`src/rtl/pipe_prefix_adder_if.sv`:
```
// Operand/result bus for pipe_prefix_adder: upstream valid/ready with the
// operands, downstream valid/ready with the result and flags.
interface pipe_prefix_adder_if #(
    parameter int WIDTH = 16
);
    logic             in_valid;
    logic             in_ready;
    logic [WIDTH-1:0] a;
    logic [WIDTH-1:0] b;
    logic             cin;
    logic             sub;
    logic             out_valid;
    logic             out_ready;
    logic [WIDTH-1:0] sum;
    logic             cout;
    logic             ovf;

    // Producer of operands / consumer of results.
    modport master (
        output in_valid, a, b, cin, sub, out_ready,
        input  in_ready, out_valid, sum, cout, ovf
    );

    // The adder itself.
    modport slave (
        input  in_valid, a, b, cin, sub, out_ready,
        output in_ready, out_valid, sum, cout, ovf
    );
endinterface

```
`src/rtl/pipe_prefix_adder.sv`:
```
// Pipelined Kogge-Stone adder/subtractor built from KPG combine cells.
// Tree position 0 carries the effective carry-in (always K or G); position j
// (j >= 1) carries bit j-1, so after LEVELS levels position j holds the carry
// into bit j. The MSB's own generate travels alongside to form cout.
// One global advance enable freezes every stage while the result is stalled.
module pipe_prefix_adder #(
    parameter int WIDTH = 16,
    parameter bit PIPE  = 1'b1
) (
    input  logic               clk,
    input  logic               rst_n,
    pipe_prefix_adder_if.slave bus
);
    localparam int LEVELS = $clog2(WIDTH);

    logic             adv_s;
    logic             out_valid_q;
    logic [WIDTH-1:0] sum_q;
    logic             cout_q;
    logic             ovf_q;

    assign adv_s        = ~out_valid_q | bus.out_ready;
    assign bus.in_ready = adv_s;

    // ---------------- stage 0 ----------------
    logic [WIDTH-1:0] b_eff_s;
    logic             c0_s;
    logic [WIDTH-1:0] x0_d, g0_d, p0_d;
    logic             m0_d;
    logic [WIDTH-1:0] x0_q, g0_q, p0_q;
    logic             m0_q, v0_q;

    // Form b', the effective carry-in and the per-position KPG vectors.
    always_comb begin
        b_eff_s = bus.sub ? ~bus.b : bus.b;
        c0_s    = bus.sub | bus.cin;
        x0_d    = bus.a ^ b_eff_s;
        g0_d    = {bus.a[WIDTH-2:0] & b_eff_s[WIDTH-2:0], c0_s};
        p0_d    = {x0_d[WIDTH-2:0], 1'b0};
        m0_d    = bus.a[WIDTH-1] & b_eff_s[WIDTH-1];
    end

    // Input register: captures every beat slot (bubbles included) on advance.
    always_ff @(posedge clk or negedge rst_n) begin
        if (!rst_n) begin
            v0_q <= 1'b0;
            x0_q <= '0;
            g0_q <= '0;
            p0_q <= '0;
            m0_q <= 1'b0;
        end else if (adv_s) begin
            v0_q <= bus.in_valid;
            x0_q <= x0_d;
            g0_q <= g0_d;
            p0_q <= p0_d;
            m0_q <= m0_d;
        end
    end

    // ---------------- prefix levels ----------------
    for (genvar k = 1; k <= LEVELS; k++) begin : g_level
        localparam int DIST = 1 << (k - 1);

        logic [WIDTH-1:0] g_in_s, p_in_s, x_in_s;
        logic             v_in_s, m_in_s;
        logic [WIDTH-1:0] g_d;
        logic [WIDTH-1:0] g_out_s, x_out_s;
        logic             v_out_s, m_out_s;

        if (k == 1) begin : g_src_first
            assign g_in_s = g0_q;
            assign p_in_s = p0_q;
            assign x_in_s = x0_q;
            assign v_in_s = v0_q;
            assign m_in_s = m0_q;
        end else begin : g_src_prev
            assign g_in_s = g_level[k-1].g_out_s;
            assign p_in_s = g_level[k-1].g_prop.p_out_s;
            assign x_in_s = g_level[k-1].x_out_s;
            assign v_in_s = g_level[k-1].v_out_s;
            assign m_in_s = g_level[k-1].m_out_s;
        end

        // Generate half of the combine: a propagating upper position takes the
        // lower one's value. Positions below DIST are already resolved (never
        // P), so treating their lower operand as kill leaves them unchanged.
        always_comb begin
            g_d = g_in_s;
            for (int j = 0; j < WIDTH; j++) begin
                if (j >= DIST) begin
                    g_d[j] = p_in_s[j] ? g_in_s[j-DIST] : g_in_s[j];
                end else begin
                    g_d[j] = p_in_s[j] ? 1'b0 : g_in_s[j];
                end
            end
        end

        // Propagate half is only needed by the levels that follow.
        if (k < LEVELS) begin : g_prop
            logic [WIDTH-1:0] p_d, p_out_s;

            // Stays P only if both upper and lower are P; low positions pass.
            always_comb begin
                p_d = p_in_s;
                for (int j = DIST; j < WIDTH; j++) begin
                    p_d[j] = p_in_s[j] & p_in_s[j-DIST];
                end
            end

            if (PIPE) begin : g_preg
                logic [WIDTH-1:0] p_q;
                // Level propagate register, frozen with the rest of the pipe.
                always_ff @(posedge clk or negedge rst_n) begin
                    if (!rst_n) begin
                        p_q <= '0;
                    end else if (adv_s) begin
                        p_q <= p_d;
                    end
                end
                assign p_out_s = p_q;
            end else begin : g_pbyp
                assign p_out_s = p_d;
            end
        end

        if (PIPE) begin : g_reg
            logic [WIDTH-1:0] g_q, x_q;
            logic             v_q, m_q;
            // Level register carrying generate, sum XOR, MSB generate and valid.
            always_ff @(posedge clk or negedge rst_n) begin
                if (!rst_n) begin
                    v_q <= 1'b0;
                    g_q <= '0;
                    x_q <= '0;
                    m_q <= 1'b0;
                end else if (adv_s) begin
                    v_q <= v_in_s;
                    g_q <= g_d;
                    x_q <= x_in_s;
                    m_q <= m_in_s;
                end
            end
            assign g_out_s = g_q;
            assign x_out_s = x_q;
            assign v_out_s = v_q;
            assign m_out_s = m_q;
        end else begin : g_byp
            assign g_out_s = g_d;
            assign x_out_s = x_in_s;
            assign v_out_s = v_in_s;
            assign m_out_s = m_in_s;
        end
    end

    // ---------------- output stage ----------------
    logic [WIDTH-1:0] carry_s, xf_s, sum_d;
    logic             vf_s, mf_s, cout_d, ovf_d;

    assign carry_s = g_level[LEVELS].g_out_s;
    assign xf_s    = g_level[LEVELS].x_out_s;
    assign vf_s    = g_level[LEVELS].v_out_s;
    assign mf_s    = g_level[LEVELS].m_out_s;

    // Sum bits from resolved carries; cout folds the MSB's own KPG on top.
    always_comb begin
        sum_d  = xf_s ^ carry_s;
        cout_d = mf_s | (xf_s[WIDTH-1] & carry_s[WIDTH-1]);
        ovf_d  = carry_s[WIDTH-1] ^ cout_d;
    end

    // Result register; holds steady while downstream stalls.
    always_ff @(posedge clk or negedge rst_n) begin
        if (!rst_n) begin
            out_valid_q <= 1'b0;
            sum_q       <= '0;
            cout_q      <= 1'b0;
            ovf_q       <= 1'b0;
        end else if (adv_s) begin
            out_valid_q <= vf_s;
            sum_q       <= sum_d;
            cout_q      <= cout_d;
            ovf_q       <= ovf_d;
        end
    end

    assign bus.out_valid = out_valid_q;
    assign bus.sum       = sum_q;
    assign bus.cout      = cout_q;
    assign bus.ovf       = ovf_q;
endmodule

```
`src/flat_wrapper.sv`:
```
// flat-port wrapper written by rule: the top's interface ports become plain ports
module pipe_prefix_adder_flat 
#(
    parameter int WIDTH = 16,
    parameter bit PIPE  = 1'b1
)
  (clk, rst_n, bus_in_valid, bus_a, bus_b, bus_cin, bus_sub, bus_out_ready, bus_in_ready, bus_out_valid, bus_sum, bus_cout, bus_ovf);
  pipe_prefix_adder_if #(.WIDTH(WIDTH)) bus_i ();
  input  logic clk;
  input  logic rst_n;
  input wire logic [$bits(bus_i.in_valid)-1:0] bus_in_valid;
  input wire logic [$bits(bus_i.a)-1:0] bus_a;
  input wire logic [$bits(bus_i.b)-1:0] bus_b;
  input wire logic [$bits(bus_i.cin)-1:0] bus_cin;
  input wire logic [$bits(bus_i.sub)-1:0] bus_sub;
  input wire logic [$bits(bus_i.out_ready)-1:0] bus_out_ready;
  output wire logic [$bits(bus_i.in_ready)-1:0] bus_in_ready;
  output wire logic [$bits(bus_i.out_valid)-1:0] bus_out_valid;
  output wire logic [$bits(bus_i.sum)-1:0] bus_sum;
  output wire logic [$bits(bus_i.cout)-1:0] bus_cout;
  output wire logic [$bits(bus_i.ovf)-1:0] bus_ovf;
  assign bus_i.in_valid = bus_in_valid;
  assign bus_i.a = bus_a;
  assign bus_i.b = bus_b;
  assign bus_i.cin = bus_cin;
  assign bus_i.sub = bus_sub;
  assign bus_i.out_ready = bus_out_ready;
  assign bus_in_ready = bus_i.in_ready;
  assign bus_out_valid = bus_i.out_valid;
  assign bus_sum = bus_i.sum;
  assign bus_cout = bus_i.cout;
  assign bus_ovf = bus_i.ovf;
  pipe_prefix_adder #(.WIDTH(WIDTH), .PIPE(PIPE)) u_core (.clk(clk), .rst_n(rst_n), .bus(bus_i));
endmodule
```
`config.mk`:
```
export PLATFORM = ihp-sg13g2
export DESIGN_NAME = pipe_prefix_adder_flat
export DESIGN_NICKNAME = d
export VERILOG_FILES = /design/src/rtl/pipe_prefix_adder_if.sv /design/src/rtl/pipe_prefix_adder.sv /design/src/flat_wrapper.sv
export SDC_FILE = /design/constraint.sdc
export NUM_CORES = 1
export LEC_CHECK = 0
export ABC_AREA = 1
export BUFFER_PORTS_ARGS = -buffer_cell sg13g2_buf_1
export CORE_AREA = 24 24 201 204
export DETAILED_ROUTE_END_ITERATION = 6
export DIE_AREA = 0 0 225 228
export PLACE_DENSITY = 0.87
export SLEW_MARGIN = 40
export SYNTH_ARGS = -nofsm -noshare
export SYNTH_HDL_FRONTEND = slang
export SYNTH_SLANG_ARGS = --single-unit
```
`constraint.sdc`:
```
create_clock -name clk -period 1.9 [get_ports clk]
set_input_delay 0.095 -clock clk [delete_from_list [all_inputs] [get_ports clk]]
set_output_delay 0.095 -clock clk [all_outputs]
set_load 0.005 [all_outputs]
```
==> results of run 1 <==
==> power groups by stage <==
| stage | clock network (uW) | logic (uW) | registers, uW |
|---|---|---|---|
| finish | 3550 | 2670 | 9960 |
| global route | 3740 | 3060 | 10100 |
| CTS | 3580 | 2690 | 9980 |
| detailed placement | 0 | 2620 | 10000 |
| global placement | 0 | 2480 | 9970 |
| floorplan | 0 | 2270 | 9700 |
==> Yosys cell counts, drive strengths merged <==
| library cell | count | area (um^2) |
|---|---|---|
| nor2 | 38 | 275.8 |
| mux2 | 27 | 489.9 |
| dfrbpq | 223 | 10920 |
| nor2b | 1 | 12.70 |
| inv | 153 | 851.0 |
| nand3 | 66 | 598.8 |
| a21oi | 88 | 803.8 |
| xor2 | 1 | 14.52 |
| buf | 49 | 1061 |
| a22oi | 50 | 542.4 |
| nand2 | 198 | 1437 |
| o21ai | 92 | 834.6 |
| xnor2 | 15 | 217.7 |
| nand2b | 5 | 45.36 |
==> logic make-up after synthesis <==
group	count (synthesis)	share of synthesized area [%]
and+or+nand+nor	308	13.08
buffers and inverters	202	10.56
xor gates and xnor gates	16	1.282
AOI/OAI and AO/OA	230	12.04
DFF	223	60.32
muxes	27	2.705
==> state kept, by name (all words and copies together), names as in the netlist <==
name and count:
u_core.bus.cout 1, u_core.bus.out_valid 1, u_core.bus.ovf 1, u_core.bus.sum 16, u_core.carry_s 16, u_core.g0_q 16, u_core.g_level.g_out_s 48, u_core.g_level.g_prop.g_preg.p_q 34
u_core.g_level.g_reg.m_q 4, u_core.g_level.g_reg.v_q 4, u_core.g_level.g_reg.x_q 64, u_core.g_level.m_in_s 1, u_core.g_level.v_in_s 1, u_core.g_level.x_in_s 16
==> per-stage QoR <==
stage | cell area [um^2] | hold WS, ns | util (%) | setup WS [ns] | power, uW
final | 19950 | 0.01272 | 64.94 | 0.4045 | 16190
after global routing | 19950 | 0.003371 | 64.94 | 0.2580 | 16940
after CTS | 19930 | 0.001021 | 64.89 | 0.3787 | 16250
after detailed placement | 18340 | 0.2718 | 59.71 | 0.5106 | 12640
after global placement | 18340 | 0.2719 | 59.71 | 0.5889 | 12450
after floorplan | 18110 | 0.1920 | - | 1.080 | 11970
==> path summary, 6_finish.rpt <==
kind                                      startpoint                                       to  depth (start not counted)
worst max-delay path            u_core.bus.out_valid                             bus_in_ready                          6
worst min-delay path                        bus_a[8]                           u_core.g0_q[9]                          3
worst max register to register  u_core.bus.out_valid            u_core.g_level[1].g_out_s[14]                          6
worst min register to register     u_core.bus.sum[0]                        u_core.bus.sum[0]                          2
max in group asynchronous                      rst_n  u_core.g_level[3].g_prop.g_preg.p_q[14]                          4
min in group asynchronous                      rst_n             u_core.g_level[2].g_out_s[6]                          2
==> cell type report <==
class | count | area (um^2) | area share, %
Clock buffer | 33 | 1388 | 6.959
Clock inverter | 1 | 5.443 | 0.02729
Inverter | 153 | 851.0 | 4.266
Multi-Input combinational cell | 581 | 5274 | 26.44
Sequential cell | 223 | 10920 | 54.77
Timing Repair Buffer | 185 | 1502 | 7.532
==> routing by layer <==
metal   global-route usage (%)  routed length, um  vias to the layer above
Metal4                 0.06020                541                        0
Metal3                   11.34              12120                      113
Metal1                       -                  -                     3808
Metal2                   18.10              14540                     3115
Metal5                       0                  0                        -
==> worst register-to-register path, delay by kind of cell (launching register included) <==
| kind | cells | stage delay (ns) |
|---|---|---|
| flip-flops | 1 | 0.19 |
| buffers and inverters | 3 | 0.67 |
| AND/OR/NAND/NOR | 1 | 0.30 |
| AO/OA/AOI/OAI | 2 | 0.15 |
==> timing repair <==
action	in CTS	in global routing
gates resized for setup	0	0
hold endpoints to repair	12	1
hold buffers	12	1
==> impl_metrics.toml, run 1 <==
[status]
status = "finished clean"

[finish]
fin_cells = 1176
n_fill_cell = 1382
final_cell_mix = "dfrbpq_1 (223), nand2_1 (198), buf_1 (168)"
final_common_cell = "dfrbpq_1"
antenna_cells = 0
num-nets-final = 1215
syn_to_final_growth_pct = 10.13
drive_above_1_share_pct = 3.486

[die]
die-area_um2 = 51300
die_w_um = 225
nWellTaps = 0
die_y_um = 228
initial_core_util_pct = 58.97
fp.coreArea_um2 = 30710
ios = 58
rows = 46

[critical_path]
cp_common_cell = "buf_1"
reg2reg_setup_slack_ns = 0.46
arrival_ns = 1.40
critPathBufInv = 5
endpoint_kind = "output port"
path_class = "flip-flop to output port"
critPathTopFamily = "buffers and inverters"
path_cells = "nor2b_2 -> inv_8 -> buf_1 -> buf_1 -> buf_1 -> buf_1"
crit_required_ns = 1.80
cp_slowest_stage_delay_ns = 0.30
cp_max_fo = 8
startpoint_type = "flip-flop"
cp_slowest_cell = "nor2b_2"

[drt]
wl_per_cell_um = 23.13
vias = 7036
ant_nets = 0
drc = 0
via_per_inst = 5.983
drtPass1Iterations = 4
detail_route.iter0.violations = 321
wl_um = 27200

[global_routing]
first_global_vias = 7276
grt_usage_pct = 7.183
grt_max_degree = 9
gr-total-overflow = 0
grt_pass1_wl_um = 45290
antenna_found_initial = 0

[cts]
postCtsSetupBuffers = 0
htree_levels = 2
cts_buffer_depth = 3
path_clk_slew_ns = 0.03
root_buffer = "buf_8"
cts_tree = "built"
clk-insertion-delay-late_ns = 0.29
clock-sinks = 223
cts_buffers = 33

[pwr]
power.density_nw_per_um2 = 811.6
p_sw_uw = 3597
leakage_uw = 0.8208
irDropWorstVdd_uv = 8554
power_frac_clock_pct = 21.9
p_int_uw = 12590
pwr-share-seq_pct = 61.5
p_sw_share_pct = 22.22
p_comb_share_pct = 16.5

[placement]
io_buffers = 57
gp_congestion = 0.5052
dp_cells = 1129
dp_hpwl_um = 20590

[synthesis]
synthesis.area_um2 = 18110
synth_seq_cells = 223
syn-num-nets = 1044
synth-seq-area-share_pct = 60.32
ys_types = 20
synthCells = 1006
synth.avg_cell_area_um2 = 18.00
yosys_warnings = 1

[sta]
tns_ns = 0
setup_viol = 0
worst_pin_slew_ns = 0.3222
slew_viol_final = 0
final.period_utilization_pct = 78.71
fmax_mhz = 668.7
rsz0062_at_grt = "false"
period_needed_ns = 1.495
drv_fanout = 0
maxSlewHeadroom_pct = 87.15
hold_viol_final = 0
skew_ns = 0.002957

[hold_path]
hold_class = "input pin to flip-flop"

[job]
drv_cap = 0
(Power assumes the default switching activity.)
==> run 2: changes to the inputs <==
CORE_AREA = 24 24 209 212   (was 24 24 201 204)
DIE_AREA = 0 0 233 236   (was 0 0 225 228)
PLACE_DENSITY = 0.84   (was 0.87)
clock period = 1.2 ns   (was 1.9 ns; I/O delays follow)
==> run 2 against run 1 <==
Net effect:
- die area grew 7.2%
- flip-flop and latch count did not move
- critical endpoint is now u_core.g_level[3].g_out_s[6]
- highest routed layer is now Metal5
- count of clock-buffer cells in the layout is the same
- largest cell class unchanged
- critical path type is now flip-flop to flip-flop
- utilization decreased by 5.1 points
- clock skew is 0.0059 ns higher
==> impl_metrics.toml, run 2 (synthesized netlist as in run 1, its figures left out) <==
[drt]
ant_nets = 0
wl_per_cell_um = 24.80
drtPass1Iterations = 5
drc = 0
vias = 7399
detail_route.iter0.violations = 385
wl_um = 29980
via_per_inst = 6.120

[critical_path]
cp_max_fo = 7
path_cells = "nor2b_2 -> buf_8 -> buf_1 -> buf_2 -> buf_1 -> a21oi_1 -> a22oi_1"
cp_slowest_cell = "dfrbpq_1"
arrival_ns = 1.31
endpoint_kind = "flip-flop"
crit_required_ns = 1.37
path_class = "flip-flop to flip-flop"
cp_slowest_stage_delay_ns = 0.18
critPathBufInv = 4
cp_common_cell = "buf_1"
startpoint_type = "flip-flop"
critPathTopFamily = "buffers and inverters"

[finish]
num-nets-final = 1248
antenna_cells = 0
final_common_cell = "dfrbpq_1"
final_cell_area_um2 = 20470
syn_to_final_growth_pct = 13.01
drive_above_1_share_pct = 6.452
largest_reg_flops = 64
regMostFlops = "u_core.g_level.g_reg.x_q"
final_cell_mix = "dfrbpq_1 (223), nand2_1 (198), buf_1 (159)"
fin_cells = 1209

[global_routing]
grt_usage_pct = 7.175
grt_max_degree = 9
grt_pass1_wl_um = 47700
gr-total-overflow = 0
first_global_vias = 7459
antenna_found_initial = 0

[die]
die_w_um = 233
fp.coreArea_um2 = 34230
die_y_um = 236
initial_core_util_pct = 52.91
rows = 49
nWellTaps = 0
ios = 58
die-area_um2 = 54990

[sta]
drv_fanout = 0
maxSlewHeadroom_pct = 89.53
slew_viol_final = 0
final.period_utilization_pct = 95.35
holdWs_ns = 0.03825
period_needed_ns = 1.144
tns_ns = 0
fmax_mhz = 874.0
worst_pin_slew_ns = 0.2625
setup_viol = 0
skew_ns = 0.008843
hold_viol_final = 0

[cts]
root_buffer = "buf_8"
cts_buffers = 33
cts_tree = "built"
htree_levels = 2
cts_buffer_depth = 3
clock-sinks = 223
clk-insertion-delay-late_ns = 0.30
path_clk_slew_ns = 0.03

[placement]
dp_cells = 1154
dpl-instance-area_um2 = 18730
dp_hpwl_um = 21500
io_buffers = 57
gp_congestion = 0.5248

[pwr]
power.density_nw_per_um2 = 1272
leakage_uw = 1.017
p_total_uw = 26030
irDropWorstVdd_uv = 14000

[job]
drv_cap = 0

[status]
status = "finished clean"

[hold_path]
hold_class = "input pin to flip-flop"
-- run 2: cell types whose count changed in the layout (fill, tap and decap cells not counted) --
cell,delta
dlygate4sd3_1,+5
buf_2,+24
buf_8,+11
buf_4,+2
buf_1,-9
-- run 2: final cells by class --
class	count	area [um^2]
Inverter	153	851.0
Timing Repair Buffer	218	2025
Clock inverter	1	5.443
Sequential cell	223	10920
Clock buffer	33	1388
Fill cell	1635	13760
Multi-Input combinational cell	581	5274
-- run 2: worst reg2reg max path, stage by stage (launching register included) --
cell      delay (ns)
dfrbpq_1        0.18
nor2b_2         0.14
buf_8           0.11
buf_1           0.13
buf_2           0.15
buf_1           0.16
a21oi_1         0.06
a22oi_1         0.08
-- run 2: worst paths after layout --
check                           cells past startpoint                  from                      endpoint  slack, ns
worst max-delay path                                7  u_core.bus.out_valid  u_core.g_level[3].g_out_s[6]       0.06
worst min-delay path                                4              bus_b[8]                u_core.g0_q[9]       0.04
worst max register to register                      7  u_core.bus.out_valid  u_core.g_level[3].g_out_s[6]       0.06
worst min register to register                      2    u_core.bus.sum[13]            u_core.bus.sum[13]       0.28
max in group asynchronous                           5                 rst_n             u_core.carry_s[9]       0.52
min in group asynchronous                           1                 rst_n  u_core.g_level[1].x_in_s[15]       0.05
-- run 2: through the flow --
| stage | utilization (%) | worst slack [ns] |
|---|---|---|
| 3_3_place_gp | 54.64 | 0.2207 |
| 4_1_cts | 59.66 | 0.01799 |
| 2_1_floorplan | - | 0.3796 |
| 3_5_place_dp | 54.72 | 0.02117 |
| 5_1_grt | 59.80 | -0.01236 |
| 6_report | 59.80 | 0.05581 |
-- run 2: layer usage --
metal / global-route usage, % / wire length (um)
Metal2: 18.06 / 16120
Metal5: 0 / 15
Metal3: 11.26 / 13040
Metal4: 0.1525 / 805
-- run 2: repair_timing --
action	4_1_cts	5_1_grt
gates resized for setup	2	3
endpoints found under the setup margin	1	21
hold buffers	18	0
setup buffers	0	3
endpoints found under the hold margin	19	0
-- run 2: power breakdown --
part	switching, uW	total [uW]	internal [uW]
combinational	2480	4530	2050
clock	1980	5660	3680
sequential	1440	15800	14400
==> run 3: changes to the inputs <==
ABC_AREA = default   (was 1)
CORE_AREA = 25 25 207 210   (was 24 24 209 212)
DIE_AREA = 0 0 232 235   (was 0 0 233 236)
PLACE_DENSITY = 0.85   (was 0.84)
==> run 3 against run 2 <==
Net effect:
- first-iteration DRC count fell by 37%
- sequential power barely moved
- clock power barely moved
- highest routed layer is now Metal4
- cell area fell by 2.9%
- die area fell by 0.85%
- clock skew barely moved
==> impl_metrics.toml, run 3 <==
[die]
die_y_um = 235
rows = 48
die-area_um2 = 54520
fp.coreArea_um2 = 32920
ios = 58
die_w_um = 232
nWellTaps = 0
initial_core_util_pct = 53.53

[critical_path]
cp_max_fo = 8
startpoint_type = "flip-flop"
endpoint_kind = "output port"
critPathBufInv = 3
critPathTopFamily = "buffers and inverters"
reg2reg_from = "u_core.bus.out_valid"
crit_required_ns = 1.14
arrival_ns = 1.00
cp_common_cell = "buf_1"
rr_endpoint = "u_core.g_level[3].g_prop.g_preg.p_q[13]"
rr_worst_depth = 6
reg2reg_setup_slack_ns = 0.19
path_class = "flip-flop to output port"
cp_slowest_cell = "buf_1"
cp_slowest_stage_delay_ns = 0.21
path_cells = "nand2b_1 -> buf_1 -> buf_1 -> buf_1"

[drt]
routed-wl-metal3_um = 11540
vias = 6107
via_per_inst = 6.125
drc = 0
wl_um = 26040
wl_per_cell_um = 26.12
drtPass1Iterations = 4
metal4_length_um = 460
wl_metal2_um = 14040
ant_nets = 0
detail_route.iter0.violations = 242

[cts]
path_clk_slew_ns = 0.03
htree_levels = 2
hold_buffers = 18
cts_tree = "built"
cts_buffer_depth = 3
postCtsResizedCells = 0
cts_buffers = 33
postCtsSetupBuffers = 0
clock-sinks = 223
clk-insertion-delay-late_ns = 0.30
root_buffer = "buf_8"

[finish]
n_fill_cell = 1559
final_cell_area_um2 = 19880
register_area_um2 = 10920
final_common_cell = "dfrbpq_1"
antenna_cells = 0
regMostFlops = "u_core.g_level.g_reg.x_q"
largest_reg_flops = 64
drive_above_1_share_pct = 6.820
syn_to_final_growth_pct = 12.83
multiInputGateArea_um2 = 5518
num-nets-final = 1036
final_cell_mix = "dfrbpq_1 (223), buf_1 (144), a21oi_1 (118)"

[synthesis]
yosys_warnings = 1
synth-seq-area-share_pct = 62.00
ys_types = 15
synthCells = 808
synth_common_cells = "dfrbpq_1 (223), a21oi_1 (118), mux2_1 (104), nor2_1 (83), o21ai_1 (52)"
synth_seq_cells = 223
post-synth-top-count-cell = "dfrbpq_1"
synth.avg_cell_area_um2 = 21.81
synthesis.area_um2 = 17620
synth_flop_cell = "dfrbpq_1"
yosysTopAreaCell = "dfrbpq_1"
syn-num-nets = 846
synth_top_area_share_pct = 62.00
synth_area_leaders = "dfrbpq_1 (62%), mux2_1 (11%), a21oi_1 (6.1%)"

[sta]
rsz0062_at_grt = "false"
worst_pin_slew_ns = 0.2249
slew_viol_final = 0
maxSlewHeadroom_pct = 91.03
hold_viol_final = 0
setup_viol = 0
tns_ns = 0
holdWs_ns = 0.01871
drv_fanout = 0
final.period_utilization_pct = 88.33
period_needed_ns = 1.060
layout_setup_ws_ns = 0.1401
fmax_mhz = 943.5
skew_ns = 0.008614

[placement]
gp_congestion = 0.5128
dp_slack_ns = 0.2111
io_buffers = 57
dpl-instance-area_um2 = 18190
dp_hpwl_um = 19270

[global_routing]
first_global_vias = 6453
gr-total-overflow = 0
antenna_found_initial = 0
grt_pass1_wl_um = 42180
grt_max_degree = 9
grt_usage_pct = 6.377

[pwr]
leakage_uw = 0.9710
power.density_nw_per_um2 = 1324
irDropWorstVdd_uv = 14940
p_total_uw = 26330

[hold_path]
whs_endpoint = "u_core.g0_q[10]"
hold_depth = 4
worst_hold_startpoint = "bus_b[9]"
hold_class = "input pin to flip-flop"

[status]
status = "finished clean"

[job]
drv_cap = 0
[run 3: cell types whose count changed after synthesis, moves of 28 or more]
cell / previous run / this run
nand2_1: 198 / 0
inv_1: 151 / 51
mux2_1: 27 / 104
a22oi_1: 50 / 0
nor2_1: 38 / 83
o21ai_1: 92 / 52
and2_1: 0 / 34
a21oi_1: 87 / 118
buf_8: 36 / 8
[run 3: how the worst max path moves through the flow]
| stage | cells after the start | startpoint | slack [ns] | end |
|---|---|---|---|---|
| finish | 4 | u_core.bus.out_valid | 0.14 | bus_in_ready |
| CTS | 4 | u_core.bus.out_valid | 0.09 | bus_in_ready |
| floorplan | 5 | u_core.bus.out_valid | 0.44 | u_core.g_level[1].g_reg.x_q[1] |
| global route | 4 | u_core.bus.out_valid | 0.02 | bus_in_ready |
| global placement | 7 | u_core.bus.out_valid | 0.26 | u_core.g_level[1].x_in_s[10] |
| detailed placement | 7 | u_core.bus.out_valid | 0.21 | u_core.g_level[1].g_prop.g_preg.p_q[4] |
[run 3: layout make-up]
| class | instances | share of cell area, % |
|---|---|---|
| sequential | 223 | 54.95 |
| multi-input combinational | 492 | 27.75 |
| timing repair buffer | 197 | 8.898 |
| clock buffer | 33 | 6.981 |
| inverter | 51 | 1.396 |
| clock inverter | 1 | 0.02738 |
[run 3: where the power goes]
group | internal [uW] | total, uW | switching (uW)
registers | 14600 | 16100 | 1530
logic | 2550 | 4610 | 2060
clock network | 3680 | 5630 | 1950
total | 20800 | 26300 | 5540
[run 3: per-layer routing]
metal | vias to the layer above | share of wire (%) | GRT usage (%)
Metal1 | 3311 | - | -
Metal2 | 2717 | 54 | 15.87
Metal3 | 79 | 44 | 10.24
Metal4 | 0 | 1.8 | 0.02413
Metal5 | - | 0 | 0
[run 3: stage by stage]
| step | cells | utilization, % |
|---|---|---|
| detailed placement | 945 | 55.27 |
| finish | 997 | 60.39 |
| global route | 997 | 60.39 |
| floorplan | 808 | - |
| CTS | 997 | 60.39 |
| global placement | 944 | 55.25 |
[run 3: worst min-delay path, stage by stage]
cell     delay [ns]
buf_1          0.06
xor2_1         0.08
nand3_1        0.05
o21ai_1        0.04
[run 3: cells by family after synthesis]
| family | after synthesis | synth area share [%] |
|---|---|---|
| buffers and inverters | 93 | 6.693 |
| and+or+nand+nor | 170 | 7.897 |
| xor gates and xnor gates | 48 | 3.954 |
| AOI/OAI and AO/OA | 170 | 8.752 |
| DFF | 223 | 62.00 |
| muxes | 104 | 10.71 |
